$ cat config.mk
export PLATFORM = ihp-sg13g2
export DESIGN_NAME = weight_tile_loader_flat
export DESIGN_NICKNAME = d
export VERILOG_FILES = /design/src/rtl/weight_tile_loader_if.sv /design/src/rtl/weight_tile_loader.sv /design/src/flat_wrapper.sv
export SDC_FILE = /design/constraint.sdc
export NUM_CORES = 1
export LEC_CHECK = 0
export ABC_AREA = 1
export BUFFER_PORTS_ARGS = -buffer_cell sg13g2_buf_1
export CAP_MARGIN = 20
export CORE_ASPECT_RATIO = 1.1
export CORE_MARGIN = 20
export CORE_UTILIZATION = 45
export CTS_CLUSTER_DIAMETER = 60
export DETAILED_ROUTE_END_ITERATION = 7
export GPL_TIMING_DRIVEN = 0
export PLACE_DENSITY = 0.68
export SLEW_MARGIN = 20
export SYNTH_ARGS = -nofsm -noshare
export SYNTH_HDL_FRONTEND = slang
export SYNTH_SLANG_ARGS = --single-unit
$ cat constraint.sdc
create_clock -name clk -period 3.6 [get_ports clk]
set_input_delay 0.72 -clock clk [delete_from_list [all_inputs] [get_ports clk]]
set_output_delay 0.72 -clock clk [all_outputs]
set_load 0.02 [all_outputs]
$ cat src/rtl/weight_tile_loader_if.sv
// weight_tile_loader_if: start/dims, weight-memory read port and tile handshake of the loader
interface weight_tile_loader_if #(
    parameter int DATA_WIDTH = 8,
    parameter int TILE_SIZE  = 32,
    parameter int ADDR_WIDTH = 24
) ();
    logic                                       start;
    logic [ADDR_WIDTH-1:0]                      base_addr;
    logic [9:0]                                 rows;
    logic [9:0]                                 cols;
    logic                                       mem_en;
    logic [ADDR_WIDTH-1:0]                      mem_addr;
    logic signed [DATA_WIDTH-1:0]               mem_rdata;
    logic                                       w_valid;
    logic                                       w_ready;
    logic signed [0:TILE_SIZE-1][DATA_WIDTH-1:0] w_tile_row_out;
    logic                                       busy;
    logic                                       done;
    modport master (
        input  start, base_addr, rows, cols, mem_rdata, w_ready,
        output mem_en, mem_addr, w_valid, w_tile_row_out, busy, done
    );
    modport slave (
        output start, base_addr, rows, cols, mem_rdata, w_ready,
        input  mem_en, mem_addr, w_valid, w_tile_row_out, busy, done
    );
endinterface

$ cat src/rtl/weight_tile_loader.sv
// weight_tile_loader: streams a row-major weight matrix from memory as zero-padded tiles through a 2-deep buffer FIFO
module weight_tile_loader #(
    parameter int DATA_WIDTH = 8,
    parameter int TILE_SIZE  = 32,
    parameter int ADDR_WIDTH = 24
) (
    input logic clk,
    input logic rst,
    weight_tile_loader_if.master bus
);
    localparam int LW = TILE_SIZE > 1 ? $clog2(TILE_SIZE) : 1;
    typedef enum logic [1:0] {IDLE, FETCH, STALL, DRAIN} state_t;
    state_t                state_q, state_d;
    logic [ADDR_WIDTH-1:0] addr_q, addr_d;
    logic [9:0]            rows_q, rows_d, cols_q, cols_d, row_q, row_d, col_q, col_d;
    logic [LW-1:0]         lane_q, lane_d, pend_lane_q, pend_lane_d;
    logic                  wr_q, wr_d, rd_q, rd_d;
    logic                  pend_q, pend_d, pend_buf_q, pend_buf_d, pend_last_q, pend_last_d;
    logic                  done_q, done_d;
    logic [1:0]            full_q, full_d;
    logic [DATA_WIDTH-1:0] buf_q [2][TILE_SIZE];
    logic [DATA_WIDTH-1:0] buf_d [2][TILE_SIZE];
    logic                  xfer, blocked, issue, last_col, last_row, tile_end, frees_wr;
    always_comb begin
        xfer     = full_q[rd_q] && bus.w_ready;
        blocked  = lane_q == '0 && full_q[wr_q];
        frees_wr = xfer && rd_q == wr_q;
        issue    = state_q == FETCH && !blocked;
        last_col = col_q == cols_q - 10'd1;
        last_row = row_q == rows_q - 10'd1;
        tile_end = last_col || lane_q == LW'(TILE_SIZE - 1);
        state_d     = state_q;
        addr_d      = addr_q;
        rows_d      = rows_q;
        cols_d      = cols_q;
        row_d       = row_q;
        col_d       = col_q;
        lane_d      = lane_q;
        wr_d        = wr_q;
        rd_d        = rd_q;
        full_d      = full_q;
        done_d      = 1'b0;
        pend_d      = issue;
        pend_buf_d  = wr_q;
        pend_lane_d = lane_q;
        pend_last_d = tile_end;
        buf_d       = buf_q;
        // a fresh tile starts from all-zero lanes so padding needs no reads
        if (issue && lane_q == '0)
            for (int i = 0; i < TILE_SIZE; i++) buf_d[wr_q][i] = '0;
        if (pend_q) begin
            buf_d[pend_buf_q][pend_lane_q] = bus.mem_rdata;
            if (pend_last_q) full_d[pend_buf_q] = 1'b1;
        end
        if (xfer) begin
            full_d[rd_q] = 1'b0;
            rd_d         = !rd_q;
        end
        if (issue) begin
            addr_d = addr_q + 1'b1;
            lane_d = tile_end ? '0 : lane_q + 1'b1;
            col_d  = last_col ? '0 : col_q + 10'd1;
            row_d  = last_col ? row_q + 10'd1 : row_q;
            wr_d   = tile_end ? !wr_q : wr_q;
        end
        case (state_q)
            IDLE: if (bus.start) begin
                if (bus.rows == '0 || bus.cols == '0) done_d = 1'b1;
                else begin
                    state_d = FETCH;
                    addr_d  = bus.base_addr;
                    rows_d  = bus.rows;
                    cols_d  = bus.cols;
                    row_d   = '0;
                    col_d   = '0;
                    lane_d  = '0;
                end
            end
            FETCH: state_d = issue && last_col && last_row ? DRAIN :
                             blocked && !frees_wr ? STALL : FETCH;
            STALL: state_d = !full_q[wr_q] || frees_wr ? FETCH : STALL;
            DRAIN: if (xfer && !pend_q && !full_q[!rd_q]) begin
                state_d = IDLE;
                done_d  = 1'b1;
            end
        endcase
    end
    always_comb begin
        bus.mem_en   = issue;
        bus.mem_addr = addr_q;
        bus.w_valid  = full_q[rd_q];
        bus.busy     = state_q != IDLE;
        bus.done     = done_q;
        for (int i = 0; i < TILE_SIZE; i++) bus.w_tile_row_out[i] = buf_q[rd_q][i];
    end
    always_ff @(posedge clk) begin
        buf_q       <= buf_d;
        addr_q      <= addr_d;
        rows_q      <= rows_d;
        cols_q      <= cols_d;
        row_q       <= row_d;
        col_q       <= col_d;
        lane_q      <= lane_d;
        pend_buf_q  <= pend_buf_d;
        pend_lane_q <= pend_lane_d;
        pend_last_q <= pend_last_d;
        if (rst) begin
            state_q <= IDLE;
            full_q  <= '0;
            pend_q  <= 1'b0;
            done_q  <= 1'b0;
            wr_q    <= 1'b0;
            rd_q    <= 1'b0;
        end else begin
            state_q <= state_d;
            full_q  <= full_d;
            pend_q  <= pend_d;
            done_q  <= done_d;
            wr_q    <= wr_d;
            rd_q    <= rd_d;
        end
    end
endmodule

$ cat src/flat_wrapper.sv
// flat-port wrapper written by rule: the top's interface ports become plain ports
module weight_tile_loader_flat 
#(
    parameter int DATA_WIDTH = 8,
    parameter int TILE_SIZE  = 32,
    parameter int ADDR_WIDTH = 24
)
  (clk, rst, bus_start, bus_base_addr, bus_rows, bus_cols, bus_mem_rdata, bus_w_ready, bus_mem_en, bus_mem_addr, bus_w_valid, bus_w_tile_row_out, bus_busy, bus_done);
  weight_tile_loader_if #(.DATA_WIDTH(DATA_WIDTH), .TILE_SIZE(TILE_SIZE), .ADDR_WIDTH(ADDR_WIDTH)) bus_i ();
  input logic clk;
  input logic rst;
  input wire logic [$bits(bus_i.start)-1:0] bus_start;
  input wire logic [$bits(bus_i.base_addr)-1:0] bus_base_addr;
  input wire logic [$bits(bus_i.rows)-1:0] bus_rows;
  input wire logic [$bits(bus_i.cols)-1:0] bus_cols;
  input wire logic [$bits(bus_i.mem_rdata)-1:0] bus_mem_rdata;
  input wire logic [$bits(bus_i.w_ready)-1:0] bus_w_ready;
  output wire logic [$bits(bus_i.mem_en)-1:0] bus_mem_en;
  output wire logic [$bits(bus_i.mem_addr)-1:0] bus_mem_addr;
  output wire logic [$bits(bus_i.w_valid)-1:0] bus_w_valid;
  output wire logic [$bits(bus_i.w_tile_row_out)-1:0] bus_w_tile_row_out;
  output wire logic [$bits(bus_i.busy)-1:0] bus_busy;
  output wire logic [$bits(bus_i.done)-1:0] bus_done;
  assign bus_i.start = bus_start;
  assign bus_i.base_addr = bus_base_addr;
  assign bus_i.rows = bus_rows;
  assign bus_i.cols = bus_cols;
  assign bus_i.mem_rdata = bus_mem_rdata;
  assign bus_i.w_ready = bus_w_ready;
  assign bus_mem_en = bus_i.mem_en;
  assign bus_mem_addr = bus_i.mem_addr;
  assign bus_w_valid = bus_i.w_valid;
  assign bus_w_tile_row_out = bus_i.w_tile_row_out;
  assign bus_busy = bus_i.busy;
  assign bus_done = bus_i.done;
  weight_tile_loader #(.DATA_WIDTH(DATA_WIDTH), .TILE_SIZE(TILE_SIZE), .ADDR_WIDTH(ADDR_WIDTH)) u_core (.clk(clk), .rst(rst), .bus(bus_i));
endmodule
$ cat ihp-sg13g2_excerpts/config.mk
# Excerpt of ihp-sg13g2/config.mk
# A value set with ?= is a default, which the design's own settings replace.
export DONT_USE_CELLS += \
sg13g2_lgcp_1 \
sg13g2_sighold \
sg13g2_slgcp_1 \
sg13g2_dfrbp_2
export MIN_ROUTING_LAYER    ?= Metal2
export MAX_ROUTING_LAYER    ?= Metal5
$ cat ihp-sg13g2_excerpts/tech.lef
# Excerpt of ihp-sg13g2/lef/sg13g2_tech.lef
LAYER Metal2
  TYPE ROUTING ;
  DIRECTION VERTICAL ;
  PITCH 0.48 ;
  WIDTH 0.20 ;
END Metal2
LAYER Metal3
  TYPE ROUTING ;
  DIRECTION HORIZONTAL ;
  PITCH 0.42 ;
  WIDTH 0.20 ;
END Metal3
LAYER Metal4
  TYPE ROUTING ;
  DIRECTION VERTICAL ;
  PITCH 0.48 ;
  WIDTH 0.20 ;
END Metal4
LAYER Metal5
  TYPE ROUTING ;
  DIRECTION HORIZONTAL ;
  PITCH 0.42 ;
  WIDTH 0.20 ;
END Metal5
# Excerpt of ihp-sg13g2/lef/sg13g2_stdcell.lef
SITE CoreSite
  CLASS CORE ;
  SIZE 0.48 BY 3.78 ;
END CoreSite
$ cat ihp-sg13g2_excerpts/setRC.tcl
# Excerpt of ihp-sg13g2/setRC.tcl
# kohm/um and pF/um, for estimates until the routed wires are extracted.
set_layer_rc -layer Metal2 -resistance 2.53519E-03 -capacitance 1.69121E-04
set_layer_rc -layer Metal3 -resistance 1.54329E-03 -capacitance 1.82832E-04
set_layer_rc -layer Metal4 -resistance 6.31424E-04 -capacitance 1.66454E-04
set_layer_rc -layer Metal5 -resistance 6.84051E-04 -capacitance 8.57431E-05
set_wire_rc -signal -resistance 2.07259E-03 -capacitance 1.73072E-04
set_wire_rc -clock -resistance 2.48603E-03 -capacitance 1.44812E-04
$ cat ihp-sg13g2_excerpts/cells.lib
/* Excerpt of the cell library that the flow read, with its values unchanged. Cells: for some kinds
   of gate, the type with the most total area after synthesis (run 1). It also covers part of the
   worst setup path after synthesis (run 1). Delay tables are given for some arcs of that path, cut
   to the rows and columns near its slews and loads. Of an arc's conditions, only those that set its
   delay on the path are kept. Further tables are examples, with their first few index points only.
   Everything else is left out. */
/* ihp-sg13g2/lib/sg13g2_stdcell_typ_1p20V_25C.lib */
library (sg13g2_stdcell_typ_1p20V_25C) {
  delay_model : table_lookup;
  capacitive_load_unit (1,pf);
  leakage_power_unit : "1pW";
  time_unit : "1ns";
  voltage_unit : "1V";
  nom_temperature : 25;
  nom_voltage : 1.2;
  operating_conditions (sg13g2_stdcell_typ_1p20V_25C) {
    process : 1;
    temperature : 25;
    voltage : 1.2;
  }
  power_lut_template (POWER_7x7ds1) {
    variable_1 : input_transition_time;
    variable_2 : total_output_net_capacitance;
  }
  lu_table_template (TIMING_DELAY_7x7ds1) {
    variable_1 : input_net_transition;
    variable_2 : total_output_net_capacitance;
  }
  power_lut_template (passive_POWER_7x1ds1) {
    variable_1 : input_transition_time;
  }
  cell (sg13g2_buf_2) {
    area : 9.072;
    pin (X) {
      direction : "output";
      function : "A";
      timing () {
        related_pin : "A";
        timing_sense : positive_unate;
        timing_type : combinational;
        cell_fall (TIMING_DELAY_7x7ds1) {
          index_1 ("0.0186, 0.0966, 0.174");
          index_2 ("0.001, 0.0468");
          values ( \
            "0.0610477, 0.122568", \
            "0.0973287, 0.160149", \
            "0.121182, 0.185907" \
          );
        }
      }
    }
    pin (A) {
      direction : "input";
      capacitance : 0.00261926;
      rise_capacitance : 0.002663;
      fall_capacitance : 0.00257552;
    }
  }
  cell (sg13g2_dfrbpq_1) {
    area : 48.9888;
    cell_leakage_power : 510.516;
    pin (Q) {
      direction : "output";
      function : "IQ";
      timing () {
        related_pin : "CLK";
        timing_sense : non_unate;
        timing_type : rising_edge;
        cell_rise (TIMING_DELAY_7x7ds1) {
          index_1 ("0.0186, 0.0966");
          index_2 ("0.0234, 0.039, 0.0648");
          values ( \
            "0.221556, 0.264872, 0.336742", \
            "0.259702, 0.303134, 0.374646" \
          );
        }
      }
    }
    pin (CLK) {
      direction : "input";
      capacitance : 0.00276968;
      rise_capacitance : 0.00296935;
      fall_capacitance : 0.00253673;
      internal_power () {
        rise_power (passive_POWER_7x1ds1) {
          index_1 ("0.0186, 0.0966");
          values ( \
            "0.0110468, 0.0106605" \
          );
        }
      }
    }
    pin (D) {
      direction : "input";
      capacitance : 0.00141962;
      rise_capacitance : 0.00140953;
      fall_capacitance : 0.00142972;
    }
    pin (RESET_B) {
      direction : "input";
      capacitance : 0.00508666;
      rise_capacitance : 0.00509659;
      fall_capacitance : 0.00507838;
    }
    ff (IQ,IQN) {
      clear : "RESET_B'";
      clocked_on : "CLK";
      next_state : "D";
    }
  }
  cell (sg13g2_inv_8) {
    area : 18.144;
    pin (Y) {
      direction : "output";
      function : "!(A)";
      timing () {
        related_pin : "A";
        timing_sense : negative_unate;
        timing_type : combinational;
        cell_fall (TIMING_DELAY_7x7ds1) {
          index_1 ("0.0966, 0.174");
          index_2 ("0.001, 0.1872");
          values ( \
            "0.0310848, 0.117886", \
            "0.0387197, 0.151832" \
          );
        }
      }
    }
    pin (A) {
      direction : "input";
      capacitance : 0.0224507;
      rise_capacitance : 0.0228521;
      fall_capacitance : 0.0220493;
    }
  }
  cell (sg13g2_nand3_1) {
    area : 9.072;
    cell_leakage_power : 87.1848;
    pin (Y) {
      direction : "output";
      function : "!(A*B*C)";
      timing () {
        related_pin : "A";
        timing_sense : negative_unate;
        timing_type : combinational;
        cell_fall (TIMING_DELAY_7x7ds1) {
          index_1 ("0.0966, 0.174, 0.3294");
          index_2 ("0.001, 0.0234, 0.039");
          values ( \
            "0.0694206, 0.217081, 0.310674", \
            "0.0856332, 0.252329, 0.347774", \
            "0.108146, 0.311207, 0.416124" \
          );
        }
      }
      internal_power () {
        related_pin : "C";
        rise_power (POWER_7x7ds1) {
          index_1 ("0.0186, 0.0966, 0.174");
          index_2 ("0.001, 0.0234");
          values ( \
            "0.00232837, 0.00234017", \
            "0.00211818, 0.00223454", \
            "0.00217747, 0.0021787" \
          );
        }
      }
    }
    pin (A) {
      direction : "input";
      capacitance : 0.00287977;
      rise_capacitance : 0.00291574;
      fall_capacitance : 0.0028438;
    }
    pin (B) {
      direction : "input";
      capacitance : 0.00300949;
      rise_capacitance : 0.00311491;
      fall_capacitance : 0.00290407;
    }
    pin (C) {
      direction : "input";
      capacitance : 0.00297917;
      rise_capacitance : 0.00310025;
      fall_capacitance : 0.00285809;
    }
  }
  cell (sg13g2_nor2_2) {
    area : 10.8864;
    pin (Y) {
      direction : "output";
      function : "!(A+B)";
      timing () {
        related_pin : "B";
        timing_sense : negative_unate;
        timing_type : combinational;
        cell_rise (TIMING_DELAY_7x7ds1) {
          index_1 ("0.0186, 0.0966");
          index_2 ("0.001, 0.0234, 0.039");
          values ( \
            "0.0310609, 0.0993172, 0.144975", \
            "0.0515849, 0.133242, 0.179925" \
          );
        }
      }
    }
    pin (A) {
      direction : "input";
      capacitance : 0.00580332;
      rise_capacitance : 0.0057576;
      fall_capacitance : 0.00584904;
    }
    pin (B) {
      direction : "input";
      capacitance : 0.00560432;
      rise_capacitance : 0.00575112;
      fall_capacitance : 0.00545751;
    }
  }
  cell (sg13g2_o21ai_1) {
    area : 9.072;
    cell_leakage_power : 126.64;
    pin (Y) {
      direction : "output";
      function : "!((A1+A2)*B1)";
      timing () {
        related_pin : "B1";
        timing_sense : negative_unate;
        timing_type : combinational;
        when : "(!A1 * A2)";
        cell_fall (TIMING_DELAY_7x7ds1) {
          index_1 ("0.0186, 0.0966");
          index_2 ("0.001, 0.0234, 0.039");
          values ( \
            "0.0305325, 0.125421, 0.189685", \
            "0.0513187, 0.164905, 0.230136" \
          );
        }
      }
    }
    pin (A1) {
      direction : "input";
      capacitance : 0.00337155;
      rise_capacitance : 0.00346418;
      fall_capacitance : 0.00327892;
    }
    pin (A2) {
      direction : "input";
      capacitance : 0.0033406;
      rise_capacitance : 0.00352754;
      fall_capacitance : 0.00315366;
    }
    pin (B1) {
      direction : "input";
      capacitance : 0.00320963;
      rise_capacitance : 0.00329962;
      fall_capacitance : 0.00311964;
    }
  }
  cell (sg13g2_xor2_1) {
    area : 14.5152;
    pin (X) {
      direction : "output";
      function : "(A^B)";
      timing () {
        related_pin : "B";
        timing_sense : positive_unate;
        timing_type : combinational;
        when : "!A";
        cell_fall (TIMING_DELAY_7x7ds1) {
          index_1 ("0.0186, 0.0966");
          index_2 ("0.001, 0.0234");
          values ( \
            "0.0809645, 0.141876", \
            "0.112178, 0.174534" \
          );
        }
      }
    }
    pin (A) {
      direction : "input";
      capacitance : 0.00574527;
      rise_capacitance : 0.00581365;
      fall_capacitance : 0.00567688;
    }
    pin (B) {
      direction : "input";
      capacitance : 0.00513561;
      rise_capacitance : 0.00521677;
      fall_capacitance : 0.00505445;
    }
  }
}
The excerpt's cells in the synthesized netlist (run 1)
{"lib_cell": "dfrbpq_1", "count": 596, "total_area_um2": 29197.3}
{"lib_cell": "nand3_1", "count": 583, "total_area_um2": 5289.0}
{"lib_cell": "o21ai_1", "count": 544, "total_area_um2": 4935.2}
{"lib_cell": "xor2_1", "count": 11, "total_area_um2": 159.7}
{"lib_cell": "nor2_2", "count": 8, "total_area_um2": 87.1}
{"lib_cell": "buf_2", "count": 2, "total_area_um2": 18.1}
{"lib_cell": "inv_8", "count": 1, "total_area_um2": 18.1}
{"lib_cell": "types not in the excerpt (25)", "count": 964, "total_area_um2": 10274.8}
{"lib_cell": "all cells", "count": 2709, "total_area_um2": 49979.3}

Cell delays on the worst setup path before layout (run 1)
Ideal clock, no wire load.
{"block": "synth_path_start", "path_kind": "register to register", "launch_clock_arrival_ns": 0.0000}
{"lib_cell": "dfrbpq_1", "pins": "CLK->Q", "edge_in_out": "rise->rise", "input_slew_ns": 0.0000, "output_load_pF": 0.0274, "arc_delay_ns": 0.2235, "t_out_ns": 0.2235}
{"lib_cell": "inv_8", "pins": "A->Y", "edge_in_out": "rise->fall", "input_slew_ns": 0.1190, "output_load_pF": 0.0209, "arc_delay_ns": 0.0434, "t_out_ns": 0.2669}
{"lib_cell": "nand2_2", "pins": "A->Y", "edge_in_out": "fall->rise", "input_slew_ns": 0.0301, "output_load_pF": 0.0064, "arc_delay_ns": 0.0314, "t_out_ns": 0.2983}
{"lib_cell": "o21ai_1", "pins": "B1->Y", "edge_in_out": "rise->fall", "input_slew_ns": 0.0311, "output_load_pF": 0.0083, "arc_delay_ns": 0.0657, "t_out_ns": 0.3640}
{"lib_cell": "nand2_2", "pins": "B->Y", "edge_in_out": "fall->rise", "input_slew_ns": 0.0686, "output_load_pF": 0.0086, "arc_delay_ns": 0.0530, "t_out_ns": 0.4170}
{"lib_cell": "nand4_1", "pins": "A->Y", "edge_in_out": "rise->fall", "input_slew_ns": 0.0401, "output_load_pF": 0.0036, "arc_delay_ns": 0.0849, "t_out_ns": 0.5019}
{"lib_cell": "buf_4", "pins": "A->X", "edge_in_out": "fall->fall", "input_slew_ns": 0.0903, "output_load_pF": 0.0140, "arc_delay_ns": 0.1059, "t_out_ns": 0.6078}
{"lib_cell": "nor3_2", "pins": "C->Y", "edge_in_out": "fall->rise", "input_slew_ns": 0.0282, "output_load_pF": 0.0147, "arc_delay_ns": 0.1114, "t_out_ns": 0.7192}
{"lib_cell": "nand4_1", "pins": "A->Y", "edge_in_out": "rise->fall", "input_slew_ns": 0.1284, "output_load_pF": 0.0036, "arc_delay_ns": 0.1127, "t_out_ns": 0.8319}
{"lib_cell": "buf_4", "pins": "A->X", "edge_in_out": "fall->fall", "input_slew_ns": 0.0932, "output_load_pF": 0.0140, "arc_delay_ns": 0.1074, "t_out_ns": 0.9392}
{"lib_cell": "nor3_2", "pins": "C->Y", "edge_in_out": "fall->rise", "input_slew_ns": 0.0283, "output_load_pF": 0.0140, "arc_delay_ns": 0.1083, "t_out_ns": 1.0476}
{"lib_cell": "nand3_1", "pins": "A->Y", "edge_in_out": "rise->fall", "input_slew_ns": 0.1243, "output_load_pF": 0.0026, "arc_delay_ns": 0.0861, "t_out_ns": 1.1337}
{"lib_cell": "buf_2", "pins": "A->X", "edge_in_out": "fall->fall", "input_slew_ns": 0.0647, "output_load_pF": 0.0137, "arc_delay_ns": 0.0997, "t_out_ns": 1.2334}
{"lib_cell": "nor3_2", "pins": "C->Y", "edge_in_out": "fall->rise", "input_slew_ns": 0.0354, "output_load_pF": 0.0110, "arc_delay_ns": 0.0969, "t_out_ns": 1.3303}
{"lib_cell": "nand3_1", "pins": "A->Y", "edge_in_out": "rise->fall", "input_slew_ns": 0.1063, "output_load_pF": 0.0036, "arc_delay_ns": 0.0885, "t_out_ns": 1.4188}
{"lib_cell": "buf_4", "pins": "A->X", "edge_in_out": "fall->fall", "input_slew_ns": 0.0688, "output_load_pF": 0.0269, "arc_delay_ns": 0.1047, "t_out_ns": 1.5234}
{"lib_cell": "nor2_2", "pins": "B->Y", "edge_in_out": "fall->rise", "input_slew_ns": 0.0367, "output_load_pF": 0.0145, "arc_delay_ns": 0.0789, "t_out_ns": 1.6023}
{"lib_cell": "nand2_2", "pins": "A->Y", "edge_in_out": "rise->fall", "input_slew_ns": 0.0867, "output_load_pF": 0.0079, "arc_delay_ns": 0.0640, "t_out_ns": 1.6663}
{"lib_cell": "xor2_1", "pins": "B->X", "edge_in_out": "fall->fall", "input_slew_ns": 0.0502, "output_load_pF": 0.0032, "arc_delay_ns": 0.0995, "t_out_ns": 1.7658}
{"lib_cell": "o21ai_1", "pins": "A2->Y", "edge_in_out": "fall->rise", "input_slew_ns": 0.0529, "output_load_pF": 0.0014, "arc_delay_ns": 0.0744, "t_out_ns": 1.8401}
{"block": "synth_capture", "arrival_ns": 1.8401, "t_required_ns": 3.4718, "slack_ns": 1.6317}

==> metrics.txt, run 1 <==
first-pass GRT wire length=189000 um; Crit path depth=8; RSZ-0062 raised after global routing=false; failing checks=fanout limit; max-fanout violation count=1; CTS tree=done; Critical Path RT=2.88 ns; IO Pins=340; DRC=0; vias=23700; FF-to-FF Start=u_core.lane_q[0]; min Tclk post-route=2.96 ns; TritonCTS buffer count=between 100 and 150; share of cells above drive strength 1=4.17%; CTS H-tree lvls=4; crit path buf inv count=7; crit path from=u_core.rd_q; number of distinct library cells after synthesis=32; initial DRC count=~1500; die width=358 um; fin nets=4024; Final Wtd Congestion=0.563; worst vdd ir=14.4 mV; worst-skew pair later-pin latency=0.35 ns; Critical Path AT=~2.2 ns; ys flop type=dfrbpq_1; CTS Sinks=596; Pwr Density=263 nW/um^2; crit-path most repeated cell=buf_1; antenna violations before repair=0; # fillers=5729; register bit count reported by yosys=596; Initial Utilization=45.8%; Crit path max-delay family=buffers and inverters; FF/Latch Area=29200 sq um; critical path peak fanout=8; Clock Skew=0.0108 ns; Root Driver=buf_16; Worst Setup Start Kind=flip-flop; Yosys top cell by area=dfrbpq_1; Max-Cap Viols=0; Taps Inserted=0; buffers added on ports=338; critical path cell sequence=buf_1 -> buf_1 -> buf_1 -> buf_1 -> buf_1 -> buf_1 -> mux2_1 -> buf_1; Layout Utilization=approximately three fifths; core area=109000 sq um; Final Hold Vio Count=0; slew margin rel.=80.3%; post-CTS sizing=0; DRT antenna net count=0; vias per cell=a little under 6; max frequency=approximately 0.34 GHz; DR pass1 iterations=5; P&R area growth vs syn=27.9%; Mapped Avg Cell Area=18.4 sq um; Synth area leaders=dfrbpq_1 (58%), nand3_1 (11%), o21ai_1 (9.9%); die area=between 100000 and 150000 sq um; Detail Placement HPWL=102000 um; site row count=91; n_diodes=0; Yosys warnings=1; Hold Crit Class=reg -> reg; final period utilization=82.1%; drt total wl=around 130000 um; mapped cell area=50000 sq um; All-Layer GR Usage=12.1%; cell leakage power=3.24 uW; status=finished, violations left; Critical Path Max Stage Delay=0.33 ns; reg2reg end=u_core.buf_q[466]; CP Capture Type=output port; top cells by count, synth=dfrbpq_1 (596), nand3_1 (583), o21ai_1 (544), buf_1 (309), mux2_1 (263); Post-CTS Hold Fix Bufs=0; maximum clock path buffer count=3; Cells after Synth=2709; type of the worst setup path=reg -> out; register area share after synthesis=between 50% and 60%; R2R Setup Slk=1.26 ns; area occupied by multi-input gates=18000 sq um; Worst Reg-to-Reg Cells=16; crit path to=bus_w_tile_row_out[254]; Die Span Y=390 um; setup TNS=0 ns; largest net degree at the start of global routing=17; Critical-path top delay cell=buf_1; Remaining Overflow, GRT=0; wire per inst=around 33 um; count leader, synth=dfrbpq_1; # setup viols final=0; Clock transition at path regs=~0.030 ns; share of the synthesized area in the top cell type=58.4%; max-slew violation count=0; actual slew at the worst max-slew pin=between 0.4 and 0.5 ns; post-CTS setup buffer count=0; number of global-route vias before repair=23700
==> flip-flops by register name (all words and copies together) (netlist names) <==
signal / flops
u_core.buf_q: 512
u_core.bus.mem_addr: 24
u_core.col_q: 10
u_core.cols_q: 10
u_core.row_q: 10
u_core.rows_q: 10
u_core.lane_q: 5
u_core.pend_lane_q: 5
u_core.full_q: 2
u_core.state_q: 2
u_core.bus.done: 1
u_core.pend_buf_d: 1
u_core.pend_buf_q: 1
u_core.pend_last_q: 1
u_core.pend_q: 1
u_core.rd_q: 1
==> worst register-to-register path, stage by stage (launching register included) <==
cell      delay [ns]
dfrbpq_1        0.20
nor2_1          0.09
nand2_2         0.06
nor2b_2         0.05
buf_4           0.10
nand2_2         0.06
nand2_2         0.08
inv_2           0.05
buf_1           0.18
nand3_1         0.07
buf_1           0.21
buf_1           0.17
buf_1           0.29
buf_1           0.18
buf_1           0.20
nand3_1         0.13
o21ai_1         0.07
==> layout make-up <==
type | instances | share of cell area, %
clock buffer | 123 | 8.52
sequential | 596 | 45.7
clock inverter | 16 | 0.193
buffer | 315 | 3.63
timing repair buffer | 561 | 6.37
multi-input combinational | 1711 | 28.1
tie | 596 | 6.76
inverter | 86 | 0.763
==> cell families after synthesis <==
| family | after synthesis | share of synthesized area (%) |
|---|---|---|
| AOI/OAI and AO/OA | 583 | 10.6 |
| xor gates and xnor gates | 36 | 1.05 |
| buffers and inverters | 401 | 5.62 |
| DFF | 596 | 58.4 |
| muxes | 263 | 9.55 |
| other | 1 | 0.0145 |
| and+or+nand+nor | 829 | 14.7 |
==> layout by cell type, fill, tap and decap left out <==
cell type	Yosys	final
a21o_1	5	5
a21oi_1	30	30
a22oi_1	4	4
and2_1	3	3
and3_1	3	3
buf_1	309	870
buf_16	0	117
buf_2	2	2
buf_4	4	4
buf_8	0	6
dfrbpq_1	596	596
inv_1	83	87
inv_2	1	9
inv_4	1	5
inv_8	1	1
mux2_1	263	263
nand2_1	81	81
nand2_2	8	8
nand2b_1	12	12
nand3_1	583	583
nand3b_1	1	1
nand4_1	7	7
nor2_1	71	71
nor2_2	8	8
nor2b_1	7	7
nor2b_2	1	1
nor3_1	31	31
nor3_2	6	6
nor4_1	6	6
o21ai_1	544	544
or2_1	1	1
tiehi	1	596
xnor2_1	25	25
xor2_1	11	11
==> how the worst min path moves through the flow <==
stage	start	to	slack, ns	cells past startpoint
after floorplan	u_core.lane_q[4]	u_core.pend_lane_q[4]	0.20	0
after global placement	u_core.lane_q[4]	u_core.pend_lane_q[4]	0.23	0
after detailed placement	u_core.lane_q[4]	u_core.pend_lane_q[4]	0.22	0
after CTS	u_core.lane_q[4]	u_core.pend_lane_q[4]	0.23	0
after global routing	u_core.lane_q[4]	u_core.pend_lane_q[4]	0.25	0
final	u_core.lane_q[4]	u_core.pend_lane_q[4]	0.23	0
==> power breakdown <==
| part | switching, uW | internal, uW |
|---|---|---|
| clock | 2250 | 4860 |
| combinational | 577 | 226 |
| sequential | 85.3 | 8820 |
| total | 2910 | 13900 |
==> layer usage <==
layer	routed length, um	up-vias	GRT usage (%)
Metal1	-	11900	-
Metal2	63600	11100	28.2
Metal3	63300	643	20.7
Metal4	5240	4	0.249
Metal5	37	-	0
==> per-stage QoR <==
step                      total power (uW)  setup WS (ns)  instances  hold slack (ns)  instance area [sq um]
after floorplan                       9400           1.63       3304            0.203                  54300
after global placement                9680           1.09       3642            0.227                  56800
after detailed placement              9750          0.934       3865            0.220                  58400
after CTS                            16800          0.573       4004            0.234                  63900
after global routing                 17200          0.422       4004            0.248                  63900
final                                16800          0.644       4004            0.227                  63900
(Power assumes the default switching activity.)
==> run 2, diff against run 1 <==
PLACE_DENSITY = 0.71   (was 0.68)
clock period = 2.7 ns   (was 3.6 ns; I/O delays follow)
==> run 2 against run 1 <==
The run still ends with fanout limit unresolved; die area is the same; final area shrank 0.27%; sequential share of layout area grew 0.12 points; combinational power grew 34%; utilization shrank 0.16 points; critical endpoint is now bus_w_tile_row_out[112]; largest power group unchanged; highest routed layer unchanged.
==> metrics.txt, run 2 (same netlist as run 1, synthesis figures left out) <==
Final Hold Vio Count=0; commonest cells after routing, fill and taps aside=buf_1 (863), dfrbpq_1 (596), tiehi (596); max-slew violation count=0; vias per cell=5.89; largest net degree at the start of global routing=17; max-fanout violation count=1; fin nets=around 4000; failing checks=fanout limit; DRT antenna net count=0; DR pass1 iterations=5; max frequency=0.402 GHz; number of global-route vias before repair=23700; FF/Latch Area=about 30000 sq um; status=finished, violations left; min Tclk post-route=2.49 ns; commonest non-fill, non-tap cell in the layout=buf_1; P&R area growth vs syn=27.6%; Worst Setup Start Kind=flip-flop; crit path to=bus_w_tile_row_out[112]; crit path from=u_core.rd_q; area occupied by multi-input gates=around 18000 sq um; Root Driver=buf_16; CTS H-tree lvls=4; max reg flops=512; Remaining Overflow, GRT=0; wire per inst=33.0 um; vias=23600; Pwr Total=22100 uW; DRC=0; die area=139000 sq um; reg2reg end=u_core.buf_q[366]; site row count=approximately 90; n_diodes=0; RSZ-0062 raised after global routing=false; CTS tree=done; R2R Setup Slk=0.34 ns; Sw Ratio=roughly 17%; cell leakage power=around 3.3 uW; CTS Sinks=596; first-pass GRT wire length=about 190000 um; design internal power=18300 uW; Die Span Y=between 300 and 400 um; CP Capture Type=output port; Detail Placement HPWL=103000 um; Final Wtd Congestion=0.567; Post-CTS Hold Fix Bufs=0; Clock Skew=between 0.008 and 0.009 ns; Worst Reg-to-Reg Cells=16; type of the worst setup path=reg -> out; share of cells above drive strength 1=4.12%; Combinational Power Share=4.9%; # fillers=5719; worst-skew pair later-pin latency=about 0.35 ns; core area=109000 sq um; Hold Crit Class=reg -> reg; Critical Path RT=2.16 ns; Max-Cap Viols=0; initial DRC count=1535; largest reg by FF count=u_core.buf_q; Clock transition at path regs=0.02 ns; FF-to-FF Start=u_core.lane_q[0]; IO Pins=340; Layout Utilization=58.4%; maximum clock path buffer count=3; All-Layer GR Usage=12.1%; sequential group share of total power=a little over half; buffers added on ports=338; # setup viols final=0; critical path peak fanout=8; setup TNS=0 ns; Pwr Density=347 nW/um^2; worst vdd ir=14.2 mV; Critical Path AT=1.95 ns; TritonCTS buffer count=98; final period utilization=92.1%; Clock Power Share=41.5%; Initial Utilization=45.8%; antenna violations before repair=0; net switching power=3830 uW; actual slew at the worst max-slew pin=0.467 ns; slew margin rel.=approximately 81%; die width=between 300 and 400 um; drt total wl=132000 um; Taps Inserted=0
==> run 2: cell count changes in the layout (fill, tap and decap cells not counted), sizes merged <==
| cell | delta |
|---|---|
| buf | -5 |
| inv | +2 |
==> run 2: metal layers <==
metal	GRT usage, %	routed length [um]	part of all wire, %	vias up
Metal1	-	-	-	11900
Metal2	27.4	62800	48	10900
Metal3	21.1	64000	48	698
Metal5	0	235	0.18	-
Metal4	0.438	5060	3.8	17
==> run 2: final cells by class <==
cell class,instances,share of cell area [%]
multi-input combinational,1711,28.2
clock inverter,18,0.188
inverter,86,0.765
timing repair buffer,561,6.40
clock buffer,118,8.26
sequential,596,45.8
buffer,315,3.64
tie,596,6.78
==> run 2: through the flow <==
stage	hold slack, ns	cells	cell area (sq um)	setup WS [ns]
finish	0.229	4001	63800	0.213
global route	0.251	4001	63800	0.0178
CTS	0.236	4001	63800	0.0118
detailed placement	0.225	3865	58400	0.229
global placement	0.225	3642	56800	0.400
floorplan	0.203	3304	54300	0.732
==> run 2: worst min-delay path by stage <==
stage	start	to	depth (start not counted)
3_3_place_gp	u_core.lane_q[4]	u_core.pend_lane_q[4]	0
2_1_floorplan	u_core.lane_q[4]	u_core.pend_lane_q[4]	0
3_5_place_dp	u_core.lane_q[4]	u_core.pend_lane_q[4]	0
4_1_cts	u_core.lane_q[3]	u_core.pend_lane_q[3]	0
6_report	u_core.lane_q[4]	u_core.pend_lane_q[4]	0
5_1_grt	u_core.lane_q[3]	u_core.pend_lane_q[3]	0
==> run 2: timing repair <==
action                                  CTS  global route
setup buffers                             0             0
endpoints found under the setup margin   66            61
resized for setup                         2             5
==> run 2: power groups by stage <==
stage | sequential (uW) | combinational [uW] | clock, uW
2_1_floorplan | 11900 | 593 | 0
3_3_place_gp | 11900 | 956 | 0
3_5_place_dp | 12000 | 1050 | 0
4_1_cts | 11900 | 1050 | 9210
5_1_grt | 11900 | 1180 | 9560
6_report | 11900 | 1080 | 9200
==> run 2: critical path, stage by stage (launching register included) <==
cell and delay [ns]:
dfrbpq_1 0.17, buf_1 0.14, buf_2 0.21, buf_2 0.22, buf_1 0.17, buf_1 0.26
mux2_1 0.28, buf_1 0.14
==> run 3, diff against run 2 <==
ABC_AREA = 0   (was 1)
PLACE_DENSITY = 0.7   (was 0.71)
SLEW_MARGIN = 5   (was 20)
==> run 3 against run 2 <==
The run still ends with fanout limit unresolved; combinational power increased by 80%; clock power is 2% higher; largest power group unchanged; die area is 5.2% higher; via count grew 5.7%; critical endpoint is now bus_w_tile_row_out[251]; clock-buffer cell count grew 6; hold slack worse by 0.029 ns; sequential power increased by 23%; register-to-register slack better by 0.36 ns.
==> metrics.txt, run 3 <==
DRT antenna net count=0; cell leakage power=roughly 3.5 uW; number of distinct library cells after synthesis=37; drt total wl=around 140000 um; commonest cells after routing, fill and taps aside=buf_1 (715), dfrbpq_1 (596), tiehi (596); Remaining Overflow, GRT=0; Clock Skew=0.0114 ns; hold worst-path end=u_core.pend_buf_q; Detail Placement HPWL=106000 um; largest family of logic cells by synthesized area=simple AND/OR/NAND/NOR gates; Critical Path Max Stage Delay=0.31 ns; maximum clock path buffer count=3; FF-to-FF Start=u_core.state_q[1]; worst vdd ir=between 10 and 15 mV; vias per cell=5.85; P&R area growth vs syn=26.2%; Root Driver=buf_16; number of global-route vias before repair=24600; crit path buf inv count=6; Hold Crit Class=reg -> reg; Worst Reg-to-Reg Cells=12; min Tclk post-route=2.58 ns; max frequency=approximately 0.39 GHz; placed cell area=61200 sq um; register bit count reported by yosys=around 600; site row count=94; wire per inst=between 30 and 40 um; post-synthesis xor/xnor area fraction=1.37%; CTS tree=done; Initial Utilization=a little under half; # setup viols final=0; Taps Inserted=0; Critical-path top delay cell=buf_1; R2R Setup Slk=0.70 ns; reg2reg end=u_core.buf_q[383]; Yosys top cell by area=dfrbpq_1; worst setup margin=around 0.12 ns; ys flop type=dfrbpq_1; critical path peak fanout=8; Worst Setup Start Kind=flip-flop; fin nets=4268; register area share after synthesis=55.2%; DRC=0; Crit path max-delay family=buffers and inverters; Hold Path Depth=0; CTS Sinks=596; actual slew at the worst max-slew pin=0.480 ns; Hold Path Origin=u_core.pend_buf_d; Cells after Synth=2965; Final Wtd Congestion=0.549; max-fanout violation count=1; die area=147000 sq um; slew margin rel.=between 80% and 90%; Final Cell Area=66800 sq um; Critical Path AT=2.04 ns; RSZ-0062 raised after global routing=false; crit-path most repeated cell=buf_1; top cells by count, synth=dfrbpq_1 (596), o21ai_1 (546), nand2_1 (499), nand3_1 (327), mux2_1 (290); worst-skew pair later-pin latency=0.35 ns; IO Pins=340; die width=367 um; post-synthesis compound-gate area fraction=about 10%; max reg flops=512; CP Capture Type=output port; setup TNS=0 ns; initial DRC count=1667; critical path cell sequence=buf_1 -> buf_1 -> buf_1 -> buf_1 -> buf_2 -> mux2_1 -> buf_1; Pwr Density=389 nW/um^2; buffers added on ports=329; worst slack, placed=around 0.37 ns; status=finished, violations left; TritonCTS buffer count=around 100; Clock transition at path regs=0.02 ns; max-slew violation count=0; post-synthesis simple-gate area fraction=16.8%; share of cells above drive strength 1=8.45%; type of the worst setup path=reg -> out; core area=116000 sq um; vias=24900; Critical Path RT=2.16 ns; count leader, synth=dfrbpq_1; Pwr Total=26000 uW; DR pass1 iterations=5; CTS H-tree lvls=4; Final Hold Vio Count=0; failing checks=fanout limit; first-pass GRT wire length=195000 um; post-CTS setup buffer count=0; final period utilization=95.5%; All-Layer GR Usage=11.9%; share of the synthesized area in the top cell type=55.2%; largest reg by FF count=u_core.buf_q; commonest non-fill, non-tap cell in the layout=buf_1; portion of netlist area occupied by mux cells=10.0%; n_diodes=0; antenna violations before repair=0; largest net degree at the start of global routing=17; mapped cell area=52900 sq um; Die Span Y=400 um; Max-Cap Viols=0; Mapped Avg Cell Area=17.8 sq um; Synth area leaders=dfrbpq_1 (55%), mux2_1 (9.9%), o21ai_1 (9.4%); Yosys warnings=1
[run 3: cell types whose count changed after synthesis, sizes merged, moves of 17 or more]
cell / delta
mux2: +27
nand3: -256
nand2: +411
and2: +22
buf: +50
a21oi: -17
nor4: +19
inv: -51
[run 3: routing by layer]
metal   GRT usage, %  wire length (um)
Metal3          18.6             59500
Metal4         0.527              7210
Metal5             0               120
Metal2          29.4             69500
[run 3: worst max path at each step]
stage | from | to | slack (ns) | cells after the start
finish | u_core.rd_q | bus_w_tile_row_out[251] | 0.12 | 7
global route | u_core.rd_q | bus_w_tile_row_out[251] | 0.005 | 7
CTS | u_core.rd_q | bus_w_tile_row_out[224] | 0.1 | 6
detailed placement | bus_cols[3] | u_core.bus.mem_addr[21] | 0.37 | 10
global placement | u_core.rd_q | bus_w_tile_row_out[251] | 0.63 | 5
floorplan | u_core.cols_q[0] | u_core.row_q[4] | 1.20 | 9
[run 3: worst reg2reg max path, delay by kind of cell, from the launching register on]
kind,cells,stage delay (ns)
DFF,1,0.17
AOI/OAI and AO/OA,1,0.11
buffers and inverters,7,1.20
and+or+nand+nor,4,0.36
[run 3: cells by family after synthesis]
logic type,count (synthesis)
xor+xnor,50
buf+inv,400
compound gates,573
simple gates,1054
other cells,1
mux,291
flops,596
[run 3: final cells by class]
cell class / count / area [sq um]
Clock buffer: 124 / 5390
Multi-Input combinational cell: 1968 / 20100
Tie cell: 596 / 4330
Clock inverter: 25 / 169
Timing Repair Buffer: 549 / 3990
Sequential cell: 596 / 29200
Buffer: 365 / 3360
Fill cell: 6140 / 49200
Inverter: 35 / 192
[run 3: where the power goes]
part           total, uW  switching (uW)  internal (uW)
Combinational       1940            1200            742
Clock               9380            2980           6400
Sequential         14600             608          14000
Total              26000            4790          21200
[run 3: per-stage QoR]
stage	std cells	utilization [%]	hold WS [ns]
floorplan	3560	-	0.191
CTS	4258	57.6	0.206
detailed placement	4109	52.8	0.196
global route	4258	57.6	0.195
global placement	3889	51.4	0.193
finish	4258	57.6	0.200
[run 3: timing repair]
action | in CTS | in global routing
gates cloned | 0 | 0
resized for setup | 1 | 1
endpoints found under the setup margin | 1 | 2
hold buffers | 0 | 0
